==> src/rtl/rega_pkg.sv <==
// Shared types and default tick constants for the irrigation zone scheduler.
package rega_pkg;

    typedef enum logic [2:0] {
        ST_IDLE     = 3'd0,
        ST_REFILL   = 3'd1,
        ST_IRRIGATE = 3'd2,
        ST_SETTLE   = 3'd3,
        ST_FAULT    = 3'd4
    } state_t;

    localparam int unsigned DEF_NZONES       = 4;
    localparam int unsigned DEF_IRR_TICKS    = 600;
    localparam int unsigned DEF_SETTLE_TICKS = 5;
    localparam int unsigned DEF_REFILL_MAX   = 900;
    localparam int unsigned DEF_FERT_TICKS   = 60;
    localparam int unsigned DEF_CNT_W        = 16;
    localparam int unsigned GRANT_W          = 3;

endpackage

==> src/rtl/rega_zone_scheduler_rr_arbiter.sv <==
// Combinational round-robin pick: first set request at or above ptr, wrapping.
module rr_arbiter #(
    parameter int unsigned N  = 4,
    parameter int unsigned IW = 3
) (
    input  logic [N-1:0]  req,
    input  logic [IW-1:0] ptr,
    output logic          valid,
    output logic [IW-1:0] idx
);

    localparam int unsigned SW = $clog2(N);

    int unsigned w_j;

    always_comb begin
        valid = 1'b0;
        idx   = '0;
        w_j   = 0;
        for (int unsigned i = 0; i < N; i++) begin
            w_j = (32'(ptr) + i) % N;
            if (!valid && req[SW'(w_j)]) begin
                valid = 1'b1;
                idx   = IW'(w_j);
            end
        end
    end

endmodule

==> src/rtl/rega_zone_scheduler.sv <==
// Round-robin tank/pump sharing among garden zones with on-demand refill.
// Optional fertiliser dosing is built when REGA_SCHED_FERT_EN is defined.
module rega_zone_scheduler
    import rega_pkg::*;
#(
    parameter int unsigned NZONES       = DEF_NZONES,
    parameter int unsigned IRR_TICKS    = DEF_IRR_TICKS,
    parameter int unsigned SETTLE_TICKS = DEF_SETTLE_TICKS,
    parameter int unsigned REFILL_MAX   = DEF_REFILL_MAX,
    parameter int unsigned FERT_TICKS   = DEF_FERT_TICKS,
    parameter int unsigned CNT_W        = DEF_CNT_W
) (
    input  logic                 clk,
    input  logic                 reset,
    input  logic                 tick,
    input  logic [NZONES-1:0]    req,
    input  logic                 Nv1,
    input  logic                 Nv0,
    input  logic                 Adub,
    output logic [NZONES-1:0]    zone_vlv,
    output logic                 Asp,
    output logic                 Ve,
    output logic                 Fert,
    output logic [GRANT_W-1:0]   grant,
    output logic [NZONES-1:0]    done,
    output logic                 fault
);

    state_t               r_state;
    logic [GRANT_W-1:0]   r_ptr;
    logic [GRANT_W-1:0]   r_grant;
    logic [CNT_W-1:0]     r_irr_cnt;
    logic [CNT_W-1:0]     r_aux_cnt;
    logic                 r_resume;
    logic [NZONES-1:0]    r_zone_vlv;
    logic                 r_asp;
    logic                 r_ve;
    logic                 r_fert;
    logic [NZONES-1:0]    r_done;
    logic                 r_fault;

    state_t               w_state_nxt;
    logic [GRANT_W-1:0]   w_ptr_nxt;
    logic [GRANT_W-1:0]   w_grant_nxt;
    logic [CNT_W-1:0]     w_irr_nxt;
    logic [CNT_W-1:0]     w_aux_nxt;
    logic                 w_resume_nxt;
    logic [NZONES-1:0]    w_done_nxt;
    logic                 w_fert_nxt;

    logic                 w_arb_valid;
    logic [GRANT_W-1:0]   w_arb_idx;
    logic                 w_req_gnt;
    logic [GRANT_W-1:0]   w_ptr_inc;
    logic [CNT_W-1:0]     w_aux_inc;
    logic [CNT_W-1:0]     w_irr_dec;

    rr_arbiter #(
        .N  (NZONES),
        .IW (GRANT_W)
    ) u_arb (
        .req   (req),
        .ptr   (r_ptr),
        .valid (w_arb_valid),
        .idx   (w_arb_idx)
    );

    assign w_req_gnt = |(req & (NZONES'(1) << r_grant));
    assign w_ptr_inc = (r_grant == GRANT_W'(NZONES - 1)) ? '0 : r_grant + GRANT_W'(1);
    assign w_aux_inc = (r_aux_cnt == '1) ? r_aux_cnt : r_aux_cnt + CNT_W'(1);
    assign w_irr_dec = (r_irr_cnt == '0) ? '0 : r_irr_cnt - CNT_W'(1);

    // Next-state: sensor contradiction beats everything; in IRRIGATE low tank > abort > expiry.
    always_comb begin
        w_state_nxt  = r_state;
        w_ptr_nxt    = r_ptr;
        w_grant_nxt  = r_grant;
        w_irr_nxt    = r_irr_cnt;
        w_aux_nxt    = r_aux_cnt;
        w_resume_nxt = r_resume;
        w_done_nxt   = '0;
        if (r_state != ST_FAULT && Nv1 && !Nv0) begin
            w_state_nxt = ST_FAULT;
        end else begin
            case (r_state)
                ST_IDLE: begin
                    if (!Nv0) begin
                        w_state_nxt = ST_REFILL;
                        w_aux_nxt   = '0;
                    end else if (w_arb_valid) begin
                        w_state_nxt = ST_IRRIGATE;
                        w_grant_nxt = w_arb_idx;
                        w_irr_nxt   = CNT_W'(IRR_TICKS);
                    end
                end
                ST_REFILL: begin
                    if (tick) w_aux_nxt = w_aux_inc;
                    if (Nv1) begin
                        w_state_nxt  = r_resume ? ST_IRRIGATE : ST_IDLE;
                        w_resume_nxt = 1'b0;
                    end else if (tick && r_aux_cnt >= CNT_W'(REFILL_MAX - 1)) begin
                        w_state_nxt = ST_FAULT;
                    end
                end
                ST_IRRIGATE: begin
                    if (tick) w_irr_nxt = w_irr_dec;
                    if (!Nv0) begin
                        w_state_nxt  = ST_REFILL;
                        w_resume_nxt = 1'b1;
                        w_aux_nxt    = '0;
                    end else if (!w_req_gnt) begin
                        w_state_nxt = ST_SETTLE;
                        w_aux_nxt   = '0;
                        w_ptr_nxt   = w_ptr_inc;
                    end else if (r_irr_cnt == '0 || (tick && r_irr_cnt == CNT_W'(1))) begin
                        // A zero count can only be left over from a tick taken on a low-tank exit.
                        w_state_nxt = ST_SETTLE;
                        w_aux_nxt   = '0;
                        w_ptr_nxt   = w_ptr_inc;
                        w_done_nxt  = NZONES'(1) << r_grant;
                    end
                end
                ST_SETTLE: begin
                    if (tick) begin
                        w_aux_nxt = w_aux_inc;
                        if (r_aux_cnt >= CNT_W'(SETTLE_TICKS - 1)) w_state_nxt = ST_IDLE;
                    end
                end
                default: begin
                end
            endcase
        end
    end

`ifdef REGA_SCHED_FERT_EN
    logic [CNT_W-1:0] w_elapsed;

    assign w_elapsed  = CNT_W'(IRR_TICKS) - w_irr_nxt;
    assign w_fert_nxt = (w_state_nxt == ST_IRRIGATE) && Adub && (w_elapsed < CNT_W'(FERT_TICKS));
`else
    logic w_unused_fert;

    assign w_unused_fert = ^{Adub, 1'(FERT_TICKS)};
    assign w_fert_nxt    = 1'b0;
`endif

    // State, counters and outputs; outputs are decoded from the next state so they track r_state.
    always_ff @(posedge clk) begin
        if (reset) begin
            r_state    <= ST_IDLE;
            r_ptr      <= '0;
            r_grant    <= '0;
            r_irr_cnt  <= '0;
            r_aux_cnt  <= '0;
            r_resume   <= 1'b0;
            r_zone_vlv <= '0;
            r_asp      <= 1'b0;
            r_ve       <= 1'b0;
            r_fert     <= 1'b0;
            r_done     <= '0;
            r_fault    <= 1'b0;
        end else begin
            r_state    <= w_state_nxt;
            r_ptr      <= w_ptr_nxt;
            r_grant    <= w_grant_nxt;
            r_irr_cnt  <= w_irr_nxt;
            r_aux_cnt  <= w_aux_nxt;
            r_resume   <= w_resume_nxt;
            r_zone_vlv <= (w_state_nxt == ST_IRRIGATE) ? (NZONES'(1) << w_grant_nxt) : '0;
            r_asp      <= (w_state_nxt == ST_IRRIGATE);
            r_ve       <= (w_state_nxt == ST_REFILL);
            r_fert     <= w_fert_nxt;
            r_done     <= w_done_nxt;
            r_fault    <= (w_state_nxt == ST_FAULT);
        end
    end

    assign zone_vlv = r_zone_vlv;
    assign Asp      = r_asp;
    assign Ve       = r_ve;
    assign Fert     = r_fert;
    assign grant    = r_grant;
    assign done     = r_done;
    assign fault    = r_fault;

endmodule

==> config.mk <==
export PLATFORM = asap7
export DESIGN_NAME = rega_zone_scheduler
export DESIGN_NICKNAME = d
export VERILOG_FILES = /design/src/rtl/rega_pkg.sv /design/src/rtl/rega_zone_scheduler_rr_arbiter.sv /design/src/rtl/rega_zone_scheduler.sv
export SDC_FILE = /design/constraint.sdc
export NUM_CORES = 1
export LEC_CHECK = 0
export CELL_PAD_IN_SITES_DETAIL_PLACEMENT = 0
export CELL_PAD_IN_SITES_GLOBAL_PLACEMENT = 1
export CORE_UTILIZATION = 50
export CORNER = TC
export CTS_CLUSTER_SIZE = 25
export DETAILED_ROUTE_END_ITERATION = 8
export DONT_BUFFER_PORTS = 1
export GPL_TIMING_DRIVEN = 1
export PLACE_DENSITY = 0.89
export SLEW_MARGIN = 10
export SYNTH_ARGS = -nofsm -noshare
export SYNTH_HDL_FRONTEND = slang
export SYNTH_SLANG_ARGS = --single-unit
==> constraint.sdc <==
# times in ps, capacitances in fF
create_clock -name clk -period 380 [get_ports clk]
set_input_delay 76 -clock clk [delete_from_list [all_inputs] [get_ports clk]]
set_output_delay 76 -clock clk [all_outputs]
set_load 1 [all_outputs]
==> impl_metrics.env, run 1 <==
export IMPL_whs_ps=3.38
export IMPL_cts_buffers=5
export IMPL_yosys_warnings=1
export IMPL_die_area_um2=135
export IMPL_criticalPathCategory="register to register"
export IMPL_slowest_delay_ps=72
export IMPL_arrival_ps=404
export IMPL_outcome="finished, final reports clean"
export IMPL_powerDensity_nw_per_um2=8350
export IMPL_drive_above_1_share_pct=23.5
export IMPL_critical_path_buf_inv_count=1
export IMPL_p_sw_share_pct=29.9
export IMPL_timing_fmax_mhz=2790
export IMPL_required_ps=426
export IMPL_slew_headroom_pct=70.9
export IMPL_power_internal_mw=0.280
export IMPL_min_path_type="input port to register"
export IMPL_synth_top_flop_cell="DFFHQNx1"
export IMPL_dr_pass1_iters=2
export IMPL_postSynthCellCount=390
export IMPL_p_clk_share_pct=27.3
export IMPL_power_switching_mw=0.120
export IMPL_vdd_drop_max_v=0.00216
export IMPL_routed_wl_um=811
export IMPL_cts_buffer_depth=2
export IMPL_hpwl_um=560
export IMPL_crit_chain="OR5x1, OR4x1, NOR2x1, AND4x1, BUFx3, OR3x1, AO32x2"
export IMPL_yosysTopAreaCell="DFFHQNx1"
export IMPL_clkTransAtPathRegs_ps=51
export IMPL_ios=25
export IMPL_cp_slowest_cell="DFFHQNx1"
export IMPL_ys_seq_area_share_pct=32.9
export IMPL_async_flop_share_pct=0
export IMPL_tns_ps=0
export IMPL_finalSetupViolations=0
export IMPL_grt_max_degree=32
export IMPL_clock_latency_ps=60
export IMPL_fp_dieW_um=11.6
export IMPL_track_usage_pct=7.24
export IMPL_port_buffers=0
export IMPL_grt_pass1_wl_um=1320
export IMPL_fp_dieH_um=11.6
export IMPL_synth_cell_types=36
export IMPL_cts_sinks=52
export IMPL_rows=35
export IMPL_fin_skew_ps=6.64
export IMPL_syn_to_final_growth_pct=3.66
export IMPL_p_comb_share_pct=27.1
export IMPL_initial_core_util_pct=51.1
export IMPL_vias_per_cell=7.44
export IMPL_syn_nets=400
export IMPL_finalCritPeriodShare_pct=94.2
export IMPL_drt_initial_drc_count=46
export IMPL_p_seq_share_pct=45.6
export IMPL_synthTopCellsByArea="DFFHQNx1 33%, AND3x1 6.4%, INVx1 5.8%"
export IMPL_core_area_um2=90.3
export IMPL_startpoint_type="register"
export IMPL_final_hold_viol_count=0
export IMPL_syn_avg_cell_area_um2=0.118
export IMPL_final_cell_mix="61 x INVx1, 52 x DFFHQNx1, 34 x AND3x1"
export IMPL_fin_nets=388
export IMPL_final_common_cell="INVx1"
export IMPL_cap_violations=0
export IMPL_grt_overflow=0
export IMPL_n_antenna_cell=0
export IMPL_cts_tree="built"
export IMPL_drc=0
export IMPL_power_leakage_nw=39.9
export IMPL_end_kind="register"
export IMPL_grt_pass1_vias=2977
export IMPL_crit_fanout=18
export IMPL_post_route_min_period_ps=358
export IMPL_h_tree_depth=2
export IMPL_ys_seq_elements=52
export IMPL_num_vias=3339
export IMPL_synth_top_cell_area_share_pct=32.9
export IMPL_worstMarginPinSlew_ps=93.1
export IMPL_crit_family="simple AND/OR/NAND/NOR gates"
export IMPL_routabilityCongestion=0.520
export IMPL_netlist_area_um2=46.1
export IMPL_detail_route_wl_per_cell_um=1.81
export IMPL_root_buffer="BUFx2"
export IMPL_slew_violations=0
export IMPL_antenna_left=0
export IMPL_rsz0062_at_grt="no"
## worst reg2reg max path, stage by stage, from the launching register on
cell and delay [ps]:
DFFHQNx1 72, OR5x1 70, OR4x1 57, NOR2x1 25
AND4x1 33, BUFx3 35, OR3x1 25, AO32x2 27
## synthesized netlist by cell type (11+ instances only)
cell type	instances
AND3x1	34
AND4x1	21
INVx1	61
AND2x2	29
BUFx2	21
DFFHQNx1	52
AO21x1	18
OR3x1	24
OA21x2	17
NOR2x1	17
AO32x1	11
## state kept, by name, summed over array words and instances (netlist names)
register   count
zone_vlv       4
r_irr_cnt     16
r_resume       1
Asp            1
grant          3
fault          1
r_ptr          2
r_aux_cnt     16
r_state        3
done           4
Ve             1
## cells by family after synthesis
kind of cell / Yosys count / share of synthesized area (%)
buf+inv: 85 / 10.3
simple gates: 162 / 32.8
flops: 52 / 32.9
other cells: 1 / 0.0948
xor+xnor: 8 / 2.78
compound gates: 82 / 21.2
## path summary, 6_finish.rpt
kind                                     from             to  slack (ps)  depth (start not counted)
worst min register to register  r_irr_cnt[15]  r_irr_cnt[15]          65                          2
worst max register to register   r_aux_cnt[3]  r_aux_cnt[14]          22                          7
worst min-delay path                    reset     r_state[0]           3                          1
worst max-delay path             r_aux_cnt[3]  r_aux_cnt[14]          22                          7
## power by group through the flow
stage | clock, mW | combinational, mW | sequential, mW
2_1_floorplan | 0 | 0.108 | 0.186
4_1_cts | 0.110 | 0.107 | 0.182
6_report | 0.109 | 0.108 | 0.182
5_1_grt | 0.115 | 0.113 | 0.183
3_3_place_gp | 0 | 0.106 | 0.190
3_5_place_dp | 0 | 0.107 | 0.190
## cell type report
class                           instances  area (um2)
Clock inverter                          1       0.321
Sequential cell                        52        15.2
Clock buffer                            7        1.01
Tap cell                               70        2.04
Multi-Input combinational cell        252        26.2
Fill cell                             471        42.5
Inverter                               61        2.67
Tie cell                                1      0.0437
Timing Repair Buffer                    5       0.408
## repair_timing
| item | 4_1_cts | 5_1_grt |
|---|---|---|
| setup buffers | 0 | 0 |
| hold buffers | 1 | 1 |
| endpoints found under the hold margin | 1 | 2 |
| gates resized for setup | 0 | 0 |
## stage by stage
stage | instance area, um2 | cells | power (mW) | setup slack [ps] | utilization, %
6_report | 47.8 | 449 | 0.400 | 22.0 | 53.0
5_1_grt | 47.8 | 449 | 0.411 | 11.5 | 53.0
4_1_cts | 47.8 | 448 | 0.400 | 22.7 | 52.9
3_5_place_dp | 46.4 | 439 | 0.297 | 28.6 | 51.3
3_3_place_gp | 46.4 | 439 | 0.296 | 28.7 | 51.3
2_1_floorplan | 46.1 | 390 | 0.295 | 45.3 | -
## layer usage
layer,global-route usage [%],up-vias,wire length (um)
M6,0,0,0
M2,16.6,1815,329
M3,14.5,156,391
M4,2.54,15,74
M1,-,1353,-
M5,1.59,0,16
M7,0,-,0
No activity file was read; power rests on OpenSTA's default activity.
==> run 2, diff against run 1 <==
- CORE_ASPECT_RATIO: not set -> 1.1
- CORE_UTILIZATION: 50 -> 54
- PLACE_DENSITY: 0.89 -> 0.94
- clock period: 380 -> 460 ps (I/O delays scaled with it)
==> run 2 against run 1 <==
Compared with the run above:
- total power is 24% lower
- sequential cell count stayed put
- first-iteration DRC count is 54% higher
- clock skew is 1.4 ps higher
- setup slack better by 49 ps
- wire length is 0.62% higher
- design area is 1.9% lower
- critical path depth stayed put
- fmax is 8.0% lower
- final cell count is 0.67% lower
- largest power group unchanged
- critical path type unchanged
- sequential share of layout area is 0.60 points higher
==> impl_metrics.env, run 2 (synthesis gave the netlist of run 1 again) <==
export IMPL_outcome="finished, final reports clean"
export IMPL_h_tree_depth=2
export IMPL_final_common_cell="INVx1"
export IMPL_slew_headroom_pct=59.1
export IMPL_detail_route_wl_per_cell_um=1.83
export IMPL_worstMarginPinSlew_ps=131
export IMPL_grt_pass1_wl_um=1350
export IMPL_design_area_um2=46.9
export IMPL_min_path_type="input port to register"
export IMPL_initial_core_util_pct=55.8
export IMPL_cts_setup_buffers=0
export IMPL_root_buffer="BUFx2"
export IMPL_place_area_um2=46.3
export IMPL_finalCritPeriodShare_pct=84.6
export IMPL_required_ps=504
export IMPL_m3RoutedLength_um=429
export IMPL_whs_ps=19.0
export IMPL_routed_wl_um=816
export IMPL_routabilityCongestion=0.524
export IMPL_finalPower_mw=0.303
export IMPL_n_antenna_cell=0
export IMPL_power_leakage_nw=38.8
export IMPL_final_cell_mix="61 x INVx1, 52 x DFFHQNx1, 34 x AND3x1"
export IMPL_post_route_min_period_ps=389
export IMPL_cts_buffers=5
export IMPL_cts_buffer_depth=2
export IMPL_reg_top3="r_aux_cnt: 16 flops, r_irr_cnt: 16 flops"
export IMPL_cts_tree="built"
export IMPL_rsz0062_at_grt="no"
export IMPL_antenna_left=0
export IMPL_drc=0
export IMPL_ctsResizeCount=0
export IMPL_fin_skew_ps=8.02
export IMPL_critical_path_buf_inv_count=1
export IMPL_tns_ps=0
export IMPL_drt_initial_drc_count=71
export IMPL_crit_family="simple AND/OR/NAND/NOR gates"
export IMPL_fp_dieW_um=10.8
export IMPL_dr_pass1_iters=2
export IMPL_hpwl_um=584
export IMPL_num_vias=3285
export IMPL_cts_sinks=52
export IMPL_drive_above_1_share_pct=22.9
export IMPL_criticalPathCategory="register to register"
export IMPL_cap_violations=0
export IMPL_wl_m2_um=298
export IMPL_end_kind="register"
export IMPL_clkTransAtPathRegs_ps=48
export IMPL_fin_nets=385
export IMPL_cp_slowest_cell="AND4x1"
export IMPL_syn_to_final_growth_pct=1.74
export IMPL_vdd_drop_max_v=0.00216
export IMPL_core_area_um2=82.7
export IMPL_track_usage_pct=8.00
export IMPL_startpoint_type="register"
export IMPL_slowest_delay_ps=87
export IMPL_hold_buffers=0
export IMPL_fillers=467
export IMPL_grt_overflow=0
export IMPL_grt_pass1_vias=3092
export IMPL_clock_latency_ps=60
export IMPL_slew_violations=0
export IMPL_final_hold_viol_count=0
export IMPL_crit_fanout=17
export IMPL_ios=25
export IMPL_powerDensity_nw_per_um2=6450
export IMPL_die_area_um2=126
export IMPL_rows=35
export IMPL_m4_length_um=73
export IMPL_grt_max_degree=28
export IMPL_port_buffers=0
export IMPL_fp_dieH_um=11.7
export IMPL_arrival_ps=433
export IMPL_finalSetupViolations=0
export IMPL_timing_fmax_mhz=2570
export IMPL_crit_chain="OR5x1, OR4x1, NOR2x1, AND4x1, BUFx3, OAI21x1, AOI21x1"
export IMPL_vias_per_cell=7.37
==> run 2: final cells by class <==
| class | instances | area (um2) | share of cell area (%) |
|---|---|---|---|
| clock buffer | 7 | 0.598 | 1.27 |
| clock inverter | 1 | 0.0729 | 0.155 |
| inverter | 61 | 2.67 | 5.68 |
| multi-input combinational | 252 | 26.2 | 55.8 |
| sequential | 52 | 15.2 | 32.3 |
| tap | 70 | 2.04 | 4.35 |
| tie | 1 | 0.0437 | 0.0932 |
| timing repair buffer | 2 | 0.175 | 0.373 |
==> run 2: final timing paths <==
check | cells after the start | from | slack [ps] | end
max | 7 | r_aux_cnt[4] | 71 | r_aux_cnt[9]
min | 1 | reset | 19 | r_irr_cnt[6]
max reg2reg | 7 | r_aux_cnt[4] | 71 | r_aux_cnt[9]
min reg2reg | 2 | r_irr_cnt[15] | 64 | r_irr_cnt[15]
==> run 2: layer usage <==
| layer | vias up | share of wire, % | global-route usage, % |
|---|---|---|---|
| M7 | - | 0 | 0 |
| M6 | 0 | 0 | 0 |
| M4 | 14 | 8.9 | 2.34 |
| M1 | 1347 | - | - |
| M5 | 0 | 1.8 | 1.66 |
| M3 | 142 | 53 | 17.7 |
| M2 | 1782 | 37 | 16.9 |
==> run 2: report_power, final <==
part           switching, mW  internal, mW  leakage, nW  total [mW]
logic                 0.0443        0.0449         26.7      0.0892
clock network         0.0427        0.0200        0.691      0.0626
registers            0.00845         0.143         11.5       0.151
total                 0.0954         0.207         38.8       0.303
==> run 2: through the flow <==
| stage | setup WS (ps) | std cells | utilization [%] |
|---|---|---|---|
| 6_report | 70.7 | 446 | 56.8 |
| 5_1_grt | 55.6 | 446 | 56.8 |
| 4_1_cts | 74.0 | 446 | 56.8 |
| 3_5_place_dp | 78.1 | 438 | 56.0 |
| 3_3_place_gp | 80.8 | 438 | 56.0 |
| 2_1_floorplan | 121 | 390 | - |
==> run 3, diff against run 2 <==
- ABC_AREA: not set -> 1
- CORE_UTILIZATION: 54 -> 50
- PLACE_DENSITY: 0.94 -> 0.89
- clock period: 460 -> 380 ps (I/O delays scaled with it)
==> run 3 against run 2 <==
Compared with the run above:
- fmax increased by 7.3%
- largest power group unchanged
- wire length increased by 4.7%
- via count increased by 4.1%
- clock skew shrank 1.6 ps
- combinational power rose by 94%
- first-iteration DRC count is the same
- largest cell class unchanged
- highest routed layer unchanged
- final cell count grew 19%
- total power rose by 50%
==> impl_metrics.env, run 3 <==
export IMPL_cap_violations=0
export IMPL_min_path_type="input port to register"
export IMPL_fp_dieW_um=11.7
export IMPL_yosysMostFrequentCell="INVx1"
export IMPL_clock_latency_ps=60
export IMPL_cp_slowest_cell="DFFHQNx1"
export IMPL_rsz0062_at_grt="no"
export IMPL_async_flop_share_pct=0
export IMPL_synth_cell_types=40
export IMPL_design_area_um2=55.5
export IMPL_postSynthCellCount=442
export IMPL_vdd_drop_max_v=0.00235
export IMPL_power_leakage_nw=46.9
export IMPL_seqCellArea_um2=15.2
export IMPL_slew_violations=0
export IMPL_ys_seq_area_share_pct=29.0
export IMPL_r2r_cells=11
export IMPL_tns_ps=0
export IMPL_port_buffers=0
export IMPL_drive_above_1_share_pct=22.6
export IMPL_grt_pass1_vias=3409
export IMPL_netlist_area_um2=52.3
export IMPL_yosysTopAreaCell="DFFHQNx1"
export IMPL_netlist_top_cells_count="70 x INVx1, 52 x DFFHQNx1, 41 x NAND2x1, 39 x NOR2x1, 35 x AOI21x1"
export IMPL_synth_top_cell_area_share_pct=29.0
export IMPL_synthTopCellsByArea="DFFHQNx1 29%, AOI21x1 7.8%, NAND2x1 6.9%"
export IMPL_ios=25
export IMPL_ys_seq_elements=52
export IMPL_crit_family="simple AND/OR/NAND/NOR gates"
export IMPL_syn_avg_cell_area_um2=0.118
export IMPL_required_ps=424
export IMPL_fp_dieH_um=12.7
export IMPL_routed_wl_um=854
export IMPL_clkTransAtPathRegs_ps=49
export IMPL_startpoint="r_aux_cnt[3]"
export IMPL_criticalPathCategory="register to register"
export IMPL_final_cell_mix="70 x INVx1, 51 x DFFHQNx1, 41 x NAND2x1"
export IMPL_dr_pass1_iters=4
export IMPL_setup_slack_ps=17.3
export IMPL_root_buffer="BUFx2"
export IMPL_reg_top3="r_aux_cnt: 16 flops, r_irr_cnt: 16 flops"
export IMPL_track_usage_pct=7.28
export IMPL_slowest_delay_ps=67
export IMPL_grt_overflow=0
export IMPL_antenna_left=0
export IMPL_die_area_um2=149
export IMPL_syn_nets=452
export IMPL_startpoint_type="register"
export IMPL_routabilityCongestion=0.595
export IMPL_fillers=549
export IMPL_final_util_pct=54.2
export IMPL_cts_sinks=52
export IMPL_h_tree_depth=2
export IMPL_yosys_warnings=1
export IMPL_cts_buffers=5
export IMPL_fin_skew_ps=6.42
export IMPL_arrival_ps=407
export IMPL_timing_fmax_mhz=2760
export IMPL_slew_headroom_pct=63.3
export IMPL_detail_route_wl_per_cell_um=1.61
export IMPL_hpwl_um=647
export IMPL_place_ws_ps=15.2
export IMPL_end_kind="register"
export IMPL_finalSetupViolations=0
export IMPL_outcome="finished, final reports clean"
export IMPL_endpoint="r_aux_cnt[5]"
export IMPL_post_route_min_period_ps=363
export IMPL_cts_buffer_depth=2
export IMPL_cts_tree="built"
export IMPL_drc=0
export IMPL_reg2reg_to="r_aux_cnt[5]"
export IMPL_worstMarginPinSlew_ps=117
export IMPL_rows=39
export IMPL_critical_path_buf_inv_count=2
export IMPL_cp_num_cells=11
export IMPL_rrSetupSlack_ps=17
export IMPL_final_hold_viol_count=0
export IMPL_vias_per_cell=6.47
export IMPL_crit_chain="INVx1, NAND3x2, NOR3x2, NAND3x2, NOR2x1, NAND3x1, OAI21x1, AOI21x1, BUFx4f, NAND2x1, AOI21x1"
export IMPL_grt_max_degree=18
export IMPL_syn_to_final_growth_pct=6.13
export IMPL_num_vias=3421
export IMPL_fin_nets=460
export IMPL_crit_fanout=11
export IMPL_initial_core_util_pct=51.1
export IMPL_final_common_cell="INVx1"
export IMPL_multi_input_area_um2=32.2
export IMPL_core_area_um2=102
export IMPL_r2r_start="r_aux_cnt[3]"
export IMPL_grt_pass1_wl_um=1450
export IMPL_place_area_um2=54.2
export IMPL_whs_ps=5.15
export IMPL_synth_top_flop_cell="DFFHQNx1"
export IMPL_n_antenna_cell=0
export IMPL_powerDensity_nw_per_um2=8190
export IMPL_drt_initial_drc_count=71
export IMPL_finalCritPeriodShare_pct=95.5
run 3: layer usage:
| metal | global-route usage, % | vias up | wire length, um |
|---|---|---|---|
| M6 | 0 | 0 | 0 |
| M1 | - | 1444 | - |
| M2 | 15.2 | 1847 | 322 |
| M5 | 1.78 | 0 | 18 |
| M7 | 0 | - | 0 |
| M3 | 15.7 | 114 | 443 |
| M4 | 2.59 | 16 | 69 |
run 3: power breakdown:
part           switching, mW  internal, mW
Clock                 0.0526        0.0402
Combinational          0.100        0.0728
Sequential            0.0122         0.177
Total                  0.165         0.290
run 3: how the worst min path moves through the flow:
| stage | startpoint | end | cells after the start |
|---|---|---|---|
| 2_1_floorplan | r_irr_cnt[15] | r_irr_cnt[15] | 1 |
| 3_3_place_gp | r_irr_cnt[15] | r_irr_cnt[15] | 1 |
| 3_5_place_dp | r_irr_cnt[15] | r_irr_cnt[15] | 1 |
| 4_1_cts | reset | r_aux_cnt[12] | 1 |
| 5_1_grt | reset | grant[0] | 1 |
| 6_report | reset | grant[0] | 1 |
run 3: layout make-up:
| class | count | area share [%] |
|---|---|---|
| clock buffer | 8 | 1.60 |
| inverter | 77 | 6.41 |
| multi-input combinational | 299 | 58.0 |
| sequential | 52 | 27.4 |
| tap | 78 | 4.10 |
| tie | 1 | 0.0788 |
| timing repair buffer | 14 | 2.50 |
run 3: kinds of logic after synthesis:
logic type	synth area share, %
other cells	0.0837
compound gates	21.9
buf+inv	9.40
xor+xnor	2.76
flops	29.0
simple gates	36.8
run 3: per-stage QoR:
step	cells	power [mW]
floorplan	442	0.354
global placement	516	0.365
detailed placement	516	0.366
CTS	525	0.454
global route	529	0.470
finish	529	0.455
run 3: timing repair:
item / CTS / global route
setup buffers: 0 / 2
resized for setup: 0 / 2
hold buffers: 1 / 2
hold endpoints to repair: 12 / 2
endpoints found under the setup margin: 0 / 9
